==> config.mk <==
export PLATFORM = ihp-sg13g2
export DESIGN_NAME = jump_charger_flat
export DESIGN_NICKNAME = d
export VERILOG_FILES = /design/src/rtl/jump_charger_if.sv /design/src/rtl/jump_charger.sv /design/src/flat_wrapper.sv
export SDC_FILE = /design/constraint.sdc
export NUM_CORES = 1
export LEC_CHECK = 0
export BUFFER_PORTS_ARGS = -buffer_cell sg13g2_buf_2
export CELL_PAD_IN_SITES_DETAIL_PLACEMENT = 1
export CELL_PAD_IN_SITES_GLOBAL_PLACEMENT = 1
export CORE_AREA = 24 24 209 212
export DETAILED_ROUTE_END_ITERATION = 8
export DIE_AREA = 0 0 233 236
export PLACE_DENSITY_LB_ADDON = 0.1
export REMOVE_ABC_BUFFERS = 1
export SYNTH_ARGS = -nofsm -noshare
export SYNTH_HDL_FRONTEND = slang
export SYNTH_SLANG_ARGS = --single-unit
==> constraint.sdc <==
create_clock -name clk -period 1.4 [get_ports clk]
set_input_delay 0.14 -clock clk [delete_from_list [all_inputs] [get_ports clk]]
set_output_delay 0.14 -clock clk [all_outputs]
set_load 0.01 [all_outputs]
==> src/rtl/jump_charger_if.sv <==
// Player-side signal bundle for jump_charger: button/game controls in, distance and status out.
interface jump_charger_if #(
    parameter int unsigned DIST_W = 8
) ();
    logic              btn;
    logic              restart;
    logic              jump_done;
    logic [DIST_W-1:0] jump_dist;
    logic              charging;
    logic [DIST_W-1:0] charge_level;
    logic              busy;

    modport master (
        output btn, restart, jump_done,
        input  jump_dist, charging, charge_level, busy
    );

    modport slave (
        input  btn, restart, jump_done,
        output jump_dist, charging, charge_level, busy
    );
endinterface

==> src/rtl/jump_charger.sv <==
// Jump button front end: debounces the button, charges a distance while held, emits it as a held pulse.
// Optional JUMP_CHARGER_PINGPONG_EN: charge level bounces between MIN_DIST and MAX_DIST instead of saturating.
module jump_charger #(
    parameter int unsigned DIST_W          = 8,
    parameter int unsigned TICK_DIV        = 2000000,
    parameter int unsigned DEBOUNCE_CYCLES = 500000,
    parameter int unsigned HOLD_CYCLES     = 4000000,
    parameter int unsigned MIN_DIST        = 1,
    parameter int unsigned MAX_DIST        = 25
) (
    input  logic           clk,
    input  logic           clr,
    jump_charger_if.slave  io
);
    localparam int unsigned PRE_W  = (TICK_DIV > 1) ? $clog2(TICK_DIV) : 1;
    localparam int unsigned DEB_W  = $clog2(DEBOUNCE_CYCLES + 1);
    localparam int unsigned HOLD_W = (HOLD_CYCLES > 1) ? $clog2(HOLD_CYCLES) : 1;

    typedef enum logic [1:0] {
        ST_IDLE,
        ST_CHARGE,
        ST_EMIT,
        ST_LOCK
    } state_t;

    state_t             state;
    logic               btn_meta;
    logic               btn_s;
    logic               armed;
    logic [PRE_W-1:0]   prescaler;
    logic [DEB_W-1:0]   deb_cnt;
    logic [HOLD_W-1:0]  hold_cnt;
    logic [DIST_W-1:0]  level_q;
    logic [DIST_W-1:0]  level_nxt;
    logic [DIST_W-1:0]  jump_dist_q;
    logic               charging_q;
    logic               busy_q;
    logic               tick;
    logic               deb_done;
    logic               hold_done;

    assign tick      = (prescaler == PRE_W'(TICK_DIV - 1));
    assign deb_done  = (deb_cnt == DEB_W'(DEBOUNCE_CYCLES - 1));
    assign hold_done = (hold_cnt == HOLD_W'(HOLD_CYCLES - 1));

    // Two-flop synchronizer for the asynchronous button
    always_ff @(posedge clk) begin
        if (!clr) begin
            btn_meta <= 1'b0;
            btn_s    <= 1'b0;
        end else begin
            btn_meta <= io.btn;
            btn_s    <= btn_meta;
        end
    end

`ifdef JUMP_CHARGER_PINGPONG_EN
    logic dir;
    logic dir_nxt;

    // Bounce: dir=0 counts up toward MAX_DIST, dir=1 counts down toward MIN_DIST
    always_comb begin
        dir_nxt   = dir;
        level_nxt = level_q;
        if (!dir) begin
            level_nxt = level_q + DIST_W'(1);
            if (level_nxt >= DIST_W'(MAX_DIST)) dir_nxt = 1'b1;
        end else begin
            level_nxt = level_q - DIST_W'(1);
            if (level_nxt <= DIST_W'(MIN_DIST)) dir_nxt = 1'b0;
        end
    end
`else
    always_comb begin
        level_nxt = (level_q >= DIST_W'(MAX_DIST)) ? level_q : level_q + DIST_W'(1);
    end
`endif

    always_ff @(posedge clk) begin
        if (!clr || io.restart) begin
            state       <= ST_IDLE;
            armed       <= 1'b0;
            prescaler   <= '0;
            deb_cnt     <= '0;
            hold_cnt    <= '0;
            level_q     <= '0;
            jump_dist_q <= '0;
            charging_q  <= 1'b0;
            busy_q      <= 1'b0;
`ifdef JUMP_CHARGER_PINGPONG_EN
            dir         <= 1'b0;
`endif
        end else begin
            case (state)
                // Only an armed IDLE (button seen released) may start a charge
                ST_IDLE: begin
                    if (!btn_s) begin
                        armed   <= 1'b1;
                        deb_cnt <= '0;
                    end else if (armed) begin
                        if (deb_done) begin
                            state      <= ST_CHARGE;
                            charging_q <= 1'b1;
                            level_q    <= '0;
                            prescaler  <= '0;
                            deb_cnt    <= '0;
`ifdef JUMP_CHARGER_PINGPONG_EN
                            dir        <= 1'b0;
`endif
                        end else begin
                            deb_cnt <= deb_cnt + DEB_W'(1);
                        end
                    end
                end
                ST_CHARGE: begin
                    if (btn_s) begin
                        deb_cnt <= '0;
                        if (tick) begin
                            prescaler <= '0;
                            level_q   <= level_nxt;
`ifdef JUMP_CHARGER_PINGPONG_EN
                            dir       <= dir_nxt;
`endif
                        end else begin
                            prescaler <= prescaler + PRE_W'(1);
                        end
                    end else if (deb_done) begin
                        deb_cnt    <= '0;
                        charging_q <= 1'b0;
                        if (level_q < DIST_W'(MIN_DIST)) begin
                            state <= ST_IDLE;
                        end else begin
                            state       <= ST_EMIT;
                            busy_q      <= 1'b1;
                            jump_dist_q <= level_q;
                            hold_cnt    <= '0;
                        end
                    end else begin
                        deb_cnt <= deb_cnt + DEB_W'(1);
                    end
                end
                ST_EMIT: begin
                    if (hold_done) begin
                        jump_dist_q <= '0;
                        state       <= ST_LOCK;
                    end else begin
                        hold_cnt <= hold_cnt + HOLD_W'(1);
                    end
                end
                ST_LOCK: begin
                    if (io.jump_done) begin
                        state   <= ST_IDLE;
                        level_q <= '0;
                        armed   <= 1'b0;
                        busy_q  <= 1'b0;
                    end
                end
                default: state <= ST_IDLE;
            endcase
        end
    end

    assign io.jump_dist    = jump_dist_q;
    assign io.charging     = charging_q;
    assign io.charge_level = level_q;
    assign io.busy         = busy_q;
endmodule

==> src/flat_wrapper.sv <==
// flat-port wrapper written by rule: the top's interface ports become plain ports
module jump_charger_flat 
#(
    parameter int unsigned DIST_W          = 8,
    parameter int unsigned TICK_DIV        = 2000000,
    parameter int unsigned DEBOUNCE_CYCLES = 500000,
    parameter int unsigned HOLD_CYCLES     = 4000000,
    parameter int unsigned MIN_DIST        = 1,
    parameter int unsigned MAX_DIST        = 25
)
  (clk, clr, io_btn, io_restart, io_jump_done, io_jump_dist, io_charging, io_charge_level, io_busy);
  jump_charger_if #(.DIST_W(DIST_W)) io_i ();
  input  logic clk;
  input  logic clr;
  input wire logic [$bits(io_i.btn)-1:0] io_btn;
  input wire logic [$bits(io_i.restart)-1:0] io_restart;
  input wire logic [$bits(io_i.jump_done)-1:0] io_jump_done;
  output wire logic [$bits(io_i.jump_dist)-1:0] io_jump_dist;
  output wire logic [$bits(io_i.charging)-1:0] io_charging;
  output wire logic [$bits(io_i.charge_level)-1:0] io_charge_level;
  output wire logic [$bits(io_i.busy)-1:0] io_busy;
  assign io_i.btn = io_btn;
  assign io_i.restart = io_restart;
  assign io_i.jump_done = io_jump_done;
  assign io_jump_dist = io_i.jump_dist;
  assign io_charging = io_i.charging;
  assign io_charge_level = io_i.charge_level;
  assign io_busy = io_i.busy;
  jump_charger #(.DIST_W(DIST_W), .TICK_DIV(TICK_DIV), .DEBOUNCE_CYCLES(DEBOUNCE_CYCLES), .HOLD_CYCLES(HOLD_CYCLES), .MIN_DIST(MIN_DIST), .MAX_DIST(MAX_DIST)) u_core (.clk(clk), .clr(clr), .io(io_i));
endmodule
**Yosys cells after proc, flatten, opt, wreduce, memory -nomap -nowiden**

Cells that the tools add are included.

- Bits in registers: 85
- Input bits: 5

- Add/subtract/negate cells: 4
- Magnitude comparators: 2
- Equal/unequal tests: 20
- Mux-type cells: 51
- Reductions and logical operators: 17

Operators by type and width:

| operator | number |
|---|---|
| $mux 21 | 5 |
| $mux 22 | 4 |
| $mux 8 | 11 |
| $mux 19 | 4 |
| $pmux 22 s2 | 1 |
| $pmux 21 s2 | 1 |
| $pmux 19 s2 | 1 |
| $pmux 8 s3 | 1 |
| $add 22x1->22 const B | 1 |
| $eq 22x22->1 const B | 1 |
| $add 21x1->21 const B | 1 |
| $eq 21x21->1 const B | 1 |
| $reduce_and 5->1 | 4 |
| $add 19x1->19 const B | 1 |
| $eq 19x19->1 const B | 1 |
| $mux 2 | 8 |
| $pmux 8 s2 | 1 |
| $ne 2x1->1 const B | 7 |
| $ne 2x2->1 const B | 6 |
| $mux 1 | 10 |
| $add 8x1->8 const B | 1 |
| $ge 8x5->1 const B | 1 |
| $lt 8x1->1 const B | 1 |
| $pmux 2 s4 | 1 |
| 14 further kinds | 20 |

**Logic depth before layout (Yosys ltp)**

Gate-level depths: netlist (run 1).

- Depth in word-level cells: 5
- Gate-level depth with buffers: 10
- Mapped depth without buffers: 6

**Worst setup path before layout (run 1)**

Ideal clock, no wire load.

- Path kind: flip-flop to flip-flop
- From: register u_core.hold_cnt[2]
- To: register u_core.hold_cnt[1]
- Data arrival time: 1.202 ns
- Path slack: 0.074 ns
- Stages on the path, launching flop included: 9
- Buffers on the path: 2
- Period minus slack after synthesis: 1.326 ns
- Path through: dfrbpq_1 > and3_2 > buf_2 > nand3_1 > or4_1 > a21oi_2 > buf_4 > nand3b_1 > a21oi_1

- Longest elaborated chain between the ends: 3

Ends and longest elaborated chain:

| item | RTL line | text |
|---|---|---|
| from (decl) | jump_charger.sv:32 | `logic [HOLD_W-1:0] hold_cnt;` |
| from (signal assigned) | jump_charger.sv:147 | `hold_cnt <= hold_cnt + HOLD_W'(1);` |
| $eq 22x22->1 | jump_charger.sv:44 | `assign hold_done = (hold_cnt == HOLD_W'(HOLD_CYCLES - 1));` |
| $ne 2x2->1 (no line) | -- |  |
| $reduce_and 5->1 (no line) | -- |  |

Every way passes these cells.
A chain may end at the register's enable or synchronous reset.

**Final worst setup path (run 1)**

- From: register u_core.deb_cnt[0]
- To: register u_core.prescaler[2]

- Longest elaborated chain between the ends: 3

Ends and longest elaborated chain:

| item | RTL line | text |
|---|---|---|
| from (decl) | jump_charger.sv:31 | `logic [DEB_W-1:0] deb_cnt;` |
| from (signal assigned) | jump_charger.sv:111 | `deb_cnt <= deb_cnt + DEB_W'(1);` |
| from (signal assigned) | jump_charger.sv:139 | `deb_cnt <= deb_cnt + DEB_W'(1);` |
| $eq 19x19->1 | jump_charger.sv:43 | `assign deb_done = (deb_cnt == DEB_W'(DEBOUNCE_CYCLES - 1));` |
| $ne 2x1->1 (no line) | -- |  |
| $reduce_and 5->1 (no line) | -- |  |
| to (signal assigned) | jump_charger.sv:125 | `prescaler <= prescaler + PRE_W'(1);` |
| to (decl) | jump_charger.sv:30 | `logic [PRE_W-1:0] prescaler;` |

Every way passes these cells.

==> impl_results.rst, run 1 <==
.. list-table::
   :header-rows: 1

   * - Metric
     - Value
   * - Critical path class
     - reg -> reg
   * - Count of fill cells added during filler insertion
     - 2497
   * - Beginning of the critical path
     - u_core.deb_cnt[0]$_SDFFE_PP0P_
   * - Worst Reg2Reg Path Length in Cells
     - 9
   * - Outcome
     - finished, violations left
   * - Number of global-route vias before repair
     - 4500
   * - Setup clock skew after layout
     - 0.00295 ns
   * - Tightest Pin Transition
     - 0.260 ns
   * - DRT iter0 DRCs
     - 131
   * - Area growth from synthesis to final layout
     - 32.0%
   * - #FFs+latches synth
     - 85
   * - Final critical-path share of the clock period
     - 100%
   * - Power density over the cells
     - 541 mW/mm^2
   * - Longest Clk Path Bufs
     - 2
   * - Worst-case register-to-register setup slack
     - -0.006 ns
   * - Number of I/O port buffers
     - 22
   * - Final Hold Violating Endpoints
     - 0
   * - Number of endpoints failing setup at the final stage
     - 1
   * - Clock buffer count from CTS
     - 17
   * - Endpoint of the worst setup timing path
     - u_core.prescaler[2]$_SDFFE_PP0P_
   * - Worst vdd ir
     - 17.9 mV
   * - Endpoint of the most critical register-to-register path
     - u_core.prescaler[2]$_SDFFE_PP0P_
   * - Congestion Overflow GR
     - 0
   * - Vert. Die Dim
     - 236 um
   * - Top FF cell, synth
     - sg13g2_dfrbpq_1
   * - First-pass DRT Iterations
     - 4
   * - Synthesized instance count
     - 521
   * - Die Outline Area
     - 0.0550 mm^2
   * - DRC violation count after routing
     - 0
   * - Share of post-route cells with drive strength above 1
     - 15.5%
   * - Non-filler instance count after layout
     - 748
   * - Startpoint type of the worst setup path
     - flip-flop
   * - Count of final max-slew check failures
     - 0
   * - Mean instance size in the synthesized netlist
     - 16.1 um^2
   * - Setup repair after global routing missed its margin
     - true
   * - Max-cap violations
     - 0
   * - Number of instances in the placed design
     - 699
   * - Total I/O pin count
     - 23
   * - Antenna Violating Nets Remaining
     - 0
   * - Clock root buffer master
     - sg13g2_buf_8
   * - Netlist area before placement
     - 0.00839 mm^2
   * - Slew headroom
     - 89.6%
   * - Placed Instance Area
     - 0.00977 mm^2
   * - Kind of end point of the critical path
     - flip-flop
   * - Largest fanout on the critical path
     - 8
   * - Max Clock Freq
     - 711 MHz
   * - YS warnings
     - 1
   * - Worst endpoint required time
     - 1.58 ns
   * - Vias per cell
     - 5.49
   * - Row cnt
     - 49
   * - Sequential Area
     - 0.00417 mm^2
   * - Clock sink total
     - 85
   * - Clock network latency to the later pin of the worst-skew pair
     - 0.30 ns
   * - Portion of the post-synthesis area used by sequential elements
     - 49.6%
   * - Launch instance of the worst register-to-register path
     - u_core.deb_cnt[0]$_SDFFE_PP0P_
   * - Hold_ws
     - 0.141 ns
   * - Worst path arrival time
     - 1.59 ns
   * - Core Area
     - 0.0342 mm^2
   * - Reg clk slew, reported paths
     - 0.03 ns
   * - Horiz. Die Dim
     - 233 um
   * - Detailed-route via count
     - 4106
   * - First-pass GRT wire length
     - 28.2 mm
   * - Number of tap cells inserted
     - 0
   * - Deepest level of the CTS H-tree
     - 4
   * - HPWL Detailed
     - 13.4 mm
   * - Initial antenna violation count
     - 0
   * - Cell variety after synth
     - 33
   * - Largest net degree at the start of global routing
     - 17
   * - Post-route cell area
     - 0.0111 mm^2
   * - Total length of routed wires
     - 17.5 mm
   * - # diodes
     - 0
   * - Setup slack after layout
     - -0.00593 ns
   * - Final Critical Period
     - 1.41 ns
   * - Worst-case setup slack after placement
     - -0.127 ns
   * - Area used by multi-input combinational logic
     - 0.00393 mm^2
   * - Weighted congestion reported at the end of routability-driven placement
     - 0.476
   * - Aggregate global-route resource usage
     - 4.42%
   * - Max-fanout violation count
     - 1
   * - Static Leakage
     - 1.43 uW
   * - Clock tree from TritonCTS
     - done
   * - Nets
     - 744
   * - Average detailed-routed wire length per instance
     - 23.5 um
   * - Violations in the final reports
     - fanout limit, setup timing
   * - Tightest Hold Check Type
     - in -> reg
   * - Initial core utilization
     - 24.5%
==> layout make-up <==
type	instances	share of cell area, %
inverters	28	1.38
flip-flops and latches	85	37.6
clock buffers	17	6.77
repair buffers	146	12.7
multi-input cells	376	35.5
tie cells	85	5.57
clock inverters	11	0.541
==> cells by family (layout without fill, tap and decap cells) <==
kind of cell | Yosys count | after routing | synth area share [%]
other | 1 | 85 | 0.0865
XOR/XNOR | 19 | 19 | 3.29
AND/OR/NAND/NOR | 230 | 230 | 27.3
buffers and inverters | 59 | 202 | 5.36
AO/OA/AOI/OAI | 127 | 127 | 14.3
flip-flops | 85 | 85 | 49.6
==> synth_stat cells, types with 8 or more instances <==
| library cell | n | area (um^2) |
|---|---|---|
| sg13g2_inv_1 | 28 | 152 |
| sg13g2_nand3b_1 | 9 | 114 |
| sg13g2_nor2_1 | 51 | 370 |
| sg13g2_a22oi_1 | 11 | 119 |
| sg13g2_nand3_1 | 21 | 191 |
| sg13g2_and2_1 | 14 | 127 |
| sg13g2_nand2_1 | 26 | 189 |
| sg13g2_nand2b_1 | 8 | 72.6 |
| sg13g2_nor3_1 | 8 | 72.6 |
| sg13g2_buf_2 | 10 | 90.7 |
| sg13g2_dfrbpq_1 | 85 | 4160 |
| sg13g2_a21oi_1 | 56 | 508 |
| sg13g2_or3_1 | 36 | 457 |
| sg13g2_nor2b_1 | 10 | 90.7 |
| sg13g2_nand4_1 | 18 | 196 |
| sg13g2_buf_1 | 16 | 116 |
| sg13g2_o21ai_1 | 53 | 481 |
| sg13g2_xnor2_1 | 13 | 189 |
==> power breakdown <==
part	switching [uW]	internal [uW]
clock network	863	1730
registers	3.53	3290
logic	71.3	28.2
==> worst min-delay path by stage <==
stage / from / endpoint / slack, ns / depth (start not counted)
floorplan: clr / u_core.btn_meta$_SDFF_PN0_ / 0.23 / 1
global placement: u_core.btn_meta$_SDFF_PN0_ / u_core.btn_s$_SDFF_PN0_ / 0.26 / 1
detailed placement: u_core.btn_meta$_SDFF_PN0_ / u_core.btn_s$_SDFF_PN0_ / 0.25 / 1
CTS: io_jump_done / u_core.io.busy$_SDFFE_PP0P_ / 0.16 / 4
global route: io_restart / u_core.hold_cnt[2]$_SDFFE_PP0P_ / 0.16 / 4
finish: io_restart / u_core.hold_cnt[2]$_SDFFE_PP0P_ / 0.14 / 4
==> state kept, by name, summed over array words and instances (netlist names) <==
signal and cells:
u_core.deb_cnt 19, u_core.btn_meta 1, u_core.btn_s 1, u_core.prescaler 21, u_core.hold_cnt 22, u_core.state 2
u_core.io.jump_dist 8, u_core.io.charging 1, u_core.io.charge_level 8, u_core.io.busy 1, u_core.armed 1
==> critical path, cell delays in order (launching register included) <==
cell and delay (ns):
sg13g2_dfrbpq_2 0.18, sg13g2_and4_1 0.19, sg13g2_nand4_1 0.11, sg13g2_buf_4 0.13, sg13g2_nor4_2 0.15, sg13g2_buf_1 0.11, sg13g2_o21ai_1 0.14, sg13g2_buf_1 0.12
sg13g2_xnor2_1 0.09, sg13g2_nor2_1 0.06
==> placed cells by master, fill, tap and decap left out, drive strengths merged, types with 6 or more instances in the layout <==
| master | synthesis | final |
|---|---|---|
| a21oi | 57 | 57 |
| a22oi | 11 | 11 |
| and2 | 14 | 14 |
| buf | 31 | 160 |
| dfrbpq | 85 | 85 |
| inv | 28 | 39 |
| nand2 | 26 | 26 |
| nand2b | 8 | 8 |
| nand3 | 21 | 21 |
| nand3b | 9 | 9 |
| nand4 | 18 | 18 |
| nor2 | 51 | 51 |
| nor2b | 10 | 10 |
| nor3 | 10 | 10 |
| nor4 | 12 | 12 |
| o21ai | 53 | 53 |
| or2 | 6 | 6 |
| or3 | 36 | 36 |
| tiehi | 1 | 85 |
| xnor2 | 13 | 13 |
| xor2 | 6 | 6 |
==> metal layers <==
metal	GRT usage (%)	wire [um]
Metal5	0	0
Metal4	0	96
Metal3	7.01	7520
Metal2	11.1	9930
==> timing repair <==
action,CTS,global route
hold endpoints to repair,2,0
pin swaps,19,25
endpoints found under the setup margin,44,74
gates resized for setup,7,44
setup buffers,8,13
hold buffers,3,0
==> per-stage QoR <==
| stage | total power [uW] | utilization (%) | TNS [ns] |
|---|---|---|---|
| 6_report | 5990 | 32.4 | -0.00593 |
| 5_1_grt | 6190 | 32.4 | -2.85 |
| 4_1_cts | 6070 | 31.3 | -0.0923 |
| 3_5_place_dp | 3410 | 28.5 | -2.40 |
| 3_3_place_gp | 3410 | 28.5 | -1.12 |
| 2_1_floorplan | 3370 | - | -8.16 |
Note: power is estimated with default switching activity, not from simulation.
==> run 2, diff against run 1 <==
--- a/config.mk
+++ b/config.mk
@@ -8,9 +8,9 @@
 export BUFFER_PORTS_ARGS = -buffer_cell sg13g2_buf_2
 export CELL_PAD_IN_SITES_DETAIL_PLACEMENT = 1
 export CELL_PAD_IN_SITES_GLOBAL_PLACEMENT = 1
-export CORE_AREA = 24 24 209 212
+export CORE_AREA = 24 24 155 288
 export DETAILED_ROUTE_END_ITERATION = 8
-export DIE_AREA = 0 0 233 236
+export DIE_AREA = 0 0 179 312
 export PLACE_DENSITY_LB_ADDON = 0.1
 export REMOVE_ABC_BUFFERS = 1
 export SYNTH_ARGS = -nofsm -noshare
==> impl_results.rst, run 2 (synthesis results as in run 1) <==
.. list-table::
   :header-rows: 1

   * - Metric
     - Value
   * - Portion of total power attributed to sequential cells
     - 54.9%
   * - Reg clk slew, reported paths
     - 0.03 ns
   * - Metal4 layer wire length in the routed design
     - 457 um
   * - Commonest non-fill, non-tap cell in the layout
     - sg13g2_buf_1
   * - Commonest cells after routing, fill and taps aside
     - 104 x sg13g2_buf_1, 85 x sg13g2_tiehi, 84 x sg13g2_dfrbpq_1, 53 x sg13g2_o21ai_1, 44 x sg13g2_nor2_1
   * - Max-fanout violation count
     - 1
   * - Clock buffer count from CTS
     - 17
   * - Max-cap violations
     - 0
   * - Worst-case setup slack after placement
     - -0.117 ns
   * - Initial core utilization
     - 24.6%
   * - Worst vdd ir
     - 9.30 mV
   * - Setup repair after global routing missed its margin
     - true
   * - Clock root buffer master
     - sg13g2_buf_8
   * - Tightest Hold Check Type
     - in -> reg
   * - Initial antenna violation count
     - 0
   * - Share of post-route cells with drive strength above 1
     - 19.1%
   * - Combinational cell fraction of total power
     - 2.0%
   * - Critical path class
     - reg -> reg
   * - Setup clock skew after layout
     - 0.00445 ns
   * - Average detailed-routed wire length per instance
     - 25.1 um
   * - Detailed-route via count
     - 4227
   * - Power density over the cells
     - 517 mW/mm^2
   * - Weighted congestion reported at the end of routability-driven placement
     - 0.465
   * - Number of global-route vias before repair
     - 4416
   * - Reg with most FFs
     - u_core.hold_cnt
   * - Largest net degree at the start of global routing
     - 17
   * - Clock network latency to the later pin of the worst-skew pair
     - 0.30 ns
   * - HPWL Detailed
     - 15.2 mm
   * - Slew headroom
     - 88.7%
   * - Part of the total power dissipated in the clock network
     - 43.1%
   * - Area growth from synthesis to final layout
     - 38.3%
   * - Congestion Overflow GR
     - 0
   * - Sw Pwr
     - 928 uW
   * - Antenna Violating Nets Remaining
     - 0
   * - Hold_ws
     - 0.157 ns
   * - Tightest Pin Transition
     - 0.284 ns
   * - Deepest level of the CTS H-tree
     - 4
   * - Aggregate global-route resource usage
     - 4.94%
   * - P_int
     - 5070 uW
   * - First-pass DRT Iterations
     - 4
   * - Vias per cell
     - 5.41
   * - Total I/O pin count
     - 23
   * - Final Hold Violating Endpoints
     - 0
   * - Biggest registers after layout
     - u_core.hold_cnt (22), u_core.prescaler (21), u_core.deb_cnt (19)
   * - Static Leakage
     - 1.39 uW
   * - Wl on Metal2
     - 12.9 mm
   * - Largest fanout on the critical path
     - 8
   * - Clock tree from TritonCTS
     - done
   * - First-pass GRT wire length
     - 30.6 mm
   * - Row cnt
     - 69
   * - Setup TNS
     - -0.659 ns
   * - Core Area
     - 0.0341 mm^2
   * - Worst path arrival time
     - 1.64 ns
   * - DRT iter0 DRCs
     - 191
   * - Horiz. Die Dim
     - 179 um
   * - Sequential Area
     - 0.00417 mm^2
   * - Count of final max-slew check failures
     - 0
   * - Startpoint type of the worst setup path
     - flip-flop
   * - Number of I/O port buffers
     - 22
   * - Longest Clk Path Bufs
     - 2
   * - Flip-flop count of the largest register after layout
     - 22
   * - Number of tap cells inserted
     - 0
   * - Clock sink total
     - 85
   * - DRC violation count after routing
     - 0
   * - Count of fill cells added during filler insertion
     - 2496
   * - Nets
     - 778
   * - # diodes
     - 0
   * - Die Outline Area
     - 0.0558 mm^2
   * - Metal3 wire len
     - 6.28 mm
   * - Vert. Die Dim
     - 312 um
   * - Final Critical Period
     - 1.46 ns
   * - Number of endpoints failing setup at the final stage
     - 34
   * - Total length of routed wires
     - 19.6 mm
   * - Violations in the final reports
     - fanout limit, setup timing
   * - Outcome
     - finished, violations left
   * - Max Clock Freq
     - 684 MHz
   * - Area used by multi-input combinational logic
     - 0.00402 mm^2
   * - Setup slack after layout
     - -0.0624 ns
   * - Switching share of total power
     - 15.5%
   * - Worst endpoint required time
     - 1.58 ns
   * - Final critical-path share of the clock period
     - 104%
   * - Kind of end point of the critical path
     - flip-flop
-- run 2: through the flow --
step                util, %  std cells  power [uW]  instance area, um^2
floorplan                 -        574        3370                 8700
global placement       29.4        720        3420                10000
detailed placement     29.4        720        3420                10000
CTS                    32.8        761        6060                11200
global route           34.1        782        6200                11600
finish                 34.1        782        6000                11600
-- run 2: cell type report --
type	instances	area share (%)
clock buffer	17	6.46
clock inverter	11	0.516
inverter	28	1.31
multi-input combinational	376	34.6
sequential	85	35.9
tie	85	5.32
timing repair buffer	180	15.8
-- run 2: layer usage --
metal / up-vias / track usage (%) / part of all wire (%)
Metal3: 44 / 5.78 / 32
Metal2: 1847 / 14.8 / 66
Metal1: 2336 / - / -
Metal4: 0 / 0.119 / 2.3
Metal5: - / 0 / 0
-- run 2: final timing paths --
check	start	to	slack, ns	cells after the start
worst max-delay path	u_core.deb_cnt[0]$_SDFFE_PP0P_	u_core.hold_cnt[6]$_SDFFE_PP0P_	-0.06	9
worst min-delay path	io_jump_done	u_core.state[1]$_SDFFE_PP0P_	0.16	4
worst max register to register	u_core.deb_cnt[0]$_SDFFE_PP0P_	u_core.hold_cnt[6]$_SDFFE_PP0P_	-0.06	9
worst min register to register	u_core.btn_meta$_SDFF_PN0_	u_core.btn_s$_SDFF_PN0_	0.27	1
-- run 2: what timing repair did --
item,in CTS,in global routing
hold buffers,3,0
hold endpoints to repair,2,0
gates resized for setup,27,53
setup endpoints to repair,62,69
pin swaps,39,46
setup buffers,10,23
-- run 2: worst max-delay path, cell delays in order (launching register included) --
cell and delay (ns):
sg13g2_dfrbpq_1 0.18, sg13g2_and4_1 0.18, sg13g2_nand4_1 0.11, sg13g2_buf_4 0.12, sg13g2_buf_8 0.08, sg13g2_nor4_2 0.20
sg13g2_a21oi_2 0.12, sg13g2_buf_8 0.12, sg13g2_or3_1 0.15, sg13g2_a21oi_2 0.07
-- run 2: power groups by stage --
stage / Combinational (uW) / Clock, uW / Sequential, uW
3_3_place_gp: 97.7 / 0 / 3320
3_5_place_dp: 97.6 / 0 / 3320
5_1_grt: 139 / 2770 / 3290
4_1_cts: 107 / 2660 / 3290
2_1_floorplan: 50.7 / 0 / 3320
6_report: 121 / 2580 / 3290
==> run 3, diff against run 2 <==
==> constraint.sdc (replaced) <==
create_clock -name clk -period 1.6 [get_ports clk]
set_input_delay 0.16 -clock clk [delete_from_list [all_inputs] [get_ports clk]]
set_output_delay 0.16 -clock clk [all_outputs]
set_load 0.01 [all_outputs]
==> impl_results.rst, run 3 (synthesis results as in run 1) <==
.. list-table::
   :header-rows: 1

   * - Metric
     - Value
   * - Vert. Die Dim
     - 312 um
   * - Worst-case register-to-register setup slack
     - 0.03 ns
   * - Longest Clk Path Bufs
     - 2
   * - Slowest cell on the critical path
     - sg13g2_nor4_2
   * - Buffers plus inverters on the worst setup path
     - 3
   * - Setup repair after global routing missed its margin
     - true
   * - First-pass GRT wire length
     - 29.2 mm
   * - Cell seen most often among critical-path stages
     - sg13g2_buf_2
   * - Setup clock skew after layout
     - 0.00503 ns
   * - Critical path class
     - reg -> reg
   * - Beginning of the critical path
     - u_core.deb_cnt[3]$_SDFFE_PP0P_
   * - Detailed-route via count
     - 4024
   * - Clock network latency to the later pin of the worst-skew pair
     - 0.30 ns
   * - Final Hold Violating Endpoints
     - 0
   * - Static Leakage
     - 1.45 uW
   * - Number of global-route vias before repair
     - 4250
   * - CP max stage delay
     - 0.21 ns
   * - Clock root buffer master
     - sg13g2_buf_8
   * - Final total power
     - 5230 uW
   * - Reg with most FFs
     - u_core.hold_cnt
   * - Initial core utilization
     - 24.6%
   * - Share of post-route cells with drive strength above 1
     - 12.3%
   * - Nets
     - 697
   * - Row cnt
     - 69
   * - Worst vdd ir
     - 4.90 mV
   * - Total length of routed wires
     - 18.5 mm
   * - Final critical-path share of the clock period
     - 97.8%
   * - Area growth from synthesis to final layout
     - 25.0%
   * - Number of endpoints failing setup at the final stage
     - 0
   * - Deepest level of the CTS H-tree
     - 4
   * - Violations in the final reports
     - fanout limit
   * - Tightest Pin Transition
     - 0.294 ns
   * - Worst endpoint required time
     - 1.78 ns
   * - Number of tap cells inserted
     - 0
   * - Launch instance of the worst register-to-register path
     - u_core.deb_cnt[3]$_SDFFE_PP0P_
   * - Horiz. Die Dim
     - 179 um
   * - Setup TNS
     - 0 ns
   * - Final Critical Period
     - 1.57 ns
   * - Commonest cells after routing, fill and taps aside
     - 85 x sg13g2_tiehi, 84 x sg13g2_dfrbpq_1, 53 x sg13g2_o21ai_1, 53 x sg13g2_buf_1, 51 x sg13g2_nor2_1
   * - Reg clk slew, reported paths
     - 0.03 ns
   * - HPWL Detailed
     - 14.1 mm
   * - Average detailed-routed wire length per instance
     - 26.4 um
   * - Worst Reg2Reg Path Length in Cells
     - 9
   * - Largest net degree at the start of global routing
     - 17
   * - # diodes
     - 0
   * - Max-fanout violation count
     - 1
   * - Hold depth
     - 2
   * - Slew headroom
     - 88.3%
   * - Congestion Overflow GR
     - 0
   * - Outcome
     - finished, violations left
   * - DRT iter0 DRCs
     - 224
   * - Power density over the cells
     - 499 mW/mm^2
   * - Antenna Violating Nets Remaining
     - 0
   * - Biggest registers after layout
     - u_core.hold_cnt (22), u_core.prescaler (21), u_core.deb_cnt (19)
   * - Clock sink total
     - 85
   * - Clock tree from TritonCTS
     - done
   * - Kind of end point of the critical path
     - flip-flop
   * - Number of I/O port buffers
     - 22
   * - Commonest non-fill, non-tap cell in the layout
     - sg13g2_tiehi
   * - Cells along the critical path
     - and4_1, nand4_1, buf_2, buf_8, nor4_2, a21oi_2, buf_2, or3_1, a21oi_1
   * - First-pass DRT Iterations
     - 4
   * - Core Area
     - 0.0341 mm^2
   * - Initial antenna violation count
     - 0
   * - Clock buffer count from CTS
     - 17
   * - Kind of cell adding the most delay to the critical path
     - simple AND/OR/NAND/NOR gates
   * - Tightest Hold Check Type
     - in -> reg
   * - DRC violation count after routing
     - 0
   * - Max Clock Freq
     - 639 MHz
   * - Weighted congestion reported at the end of routability-driven placement
     - 0.459
   * - Post-route cell area
     - 0.0105 mm^2
   * - Total I/O pin count
     - 23
   * - Endpoint of the worst setup timing path
     - u_core.hold_cnt[7]$_SDFFE_PP0P_
   * - Max-cap violations
     - 0
   * - Endpoint of the most critical register-to-register path
     - u_core.hold_cnt[7]$_SDFFE_PP0P_
   * - Aggregate global-route resource usage
     - 4.71%
   * - Logic depth of the worst setup path including buffers
     - 9
   * - Vias per cell
     - 5.74
   * - Worst path arrival time
     - 1.74 ns
   * - Die Outline Area
     - 0.0558 mm^2
   * - Startpoint type of the worst setup path
     - flip-flop
   * - Flip-flop count of the largest register after layout
     - 22
   * - Placed Instance Area
     - 0.00942 mm^2
   * - Largest fanout on the critical path
     - 5
   * - Count of final max-slew check failures
     - 0
run 3: cell count changes in the layout (fill, tap and decap cells not counted), sizes merged:
cell,delta
buf,-79
dlygate4sd3,-2
run 3: through the flow:
stage               cells  utilization [%]  hold WS (ns)  setup slack, ns
global placement      657             27.7         0.261          -0.0433
global route          701             30.8        0.0105          -0.0803
detailed placement    657             27.7         0.263          -0.0851
finish                701             30.8        0.0316           0.0346
floorplan             574                -         0.247          -0.0538
CTS                   692             30.3       0.00884         -0.00126
run 3: per-layer routing:
| layer | wire length [um] | global-route usage (%) |
|---|---|---|
| Metal4 | 352 | 0.0634 |
| Metal3 | 6140 | 5.69 |
| Metal5 | 0 | 0 |
| Metal2 | 12000 | 14.0 |
run 3: repair_timing:
action	4_1_cts	5_1_grt
resized for setup	6	18
setup buffers	6	9
hold buffers	1	0
endpoints found under the setup margin	34	54
cloned	0	0
pin swaps	7	15
hold endpoints to repair	1	0
run 3: layout make-up:
type	instances	area [um^2]
fill	2511	23600
sequential	85	4170
multi-input combinational	376	3850
timing repair buffer	99	894
clock buffer	17	749
tie	85	617
inverter	28	152
clock inverter	11	59.9
run 3: worst min path at each step:
stage                          startpoint                         end  slack, ns
2_1_floorplan                         clr  u_core.btn_meta$_SDFF_PN0_       0.25
3_3_place_gp   u_core.btn_meta$_SDFF_PN0_     u_core.btn_s$_SDFF_PN0_       0.26
3_5_place_dp   u_core.btn_meta$_SDFF_PN0_     u_core.btn_s$_SDFF_PN0_       0.26
4_1_cts                               clr  u_core.btn_meta$_SDFF_PN0_      0.009
5_1_grt                               clr  u_core.btn_meta$_SDFF_PN0_       0.01
6_report                              clr  u_core.btn_meta$_SDFF_PN0_       0.03
run 3: worst reg2reg max path, delay by kind of cell (launching register included):
family,cells,stage delay (ns)
flops,1,0.19
compound gates,2,0.19
simple gates,4,0.69
buf+inv,3,0.36
run 3: power by group:
part	switching (uW)	total (uW)	internal (uW)
registers	2.72	2880	2880
clock network	749	2270	1520
logic	61.1	79.3	18.2
total	813	5230	4420
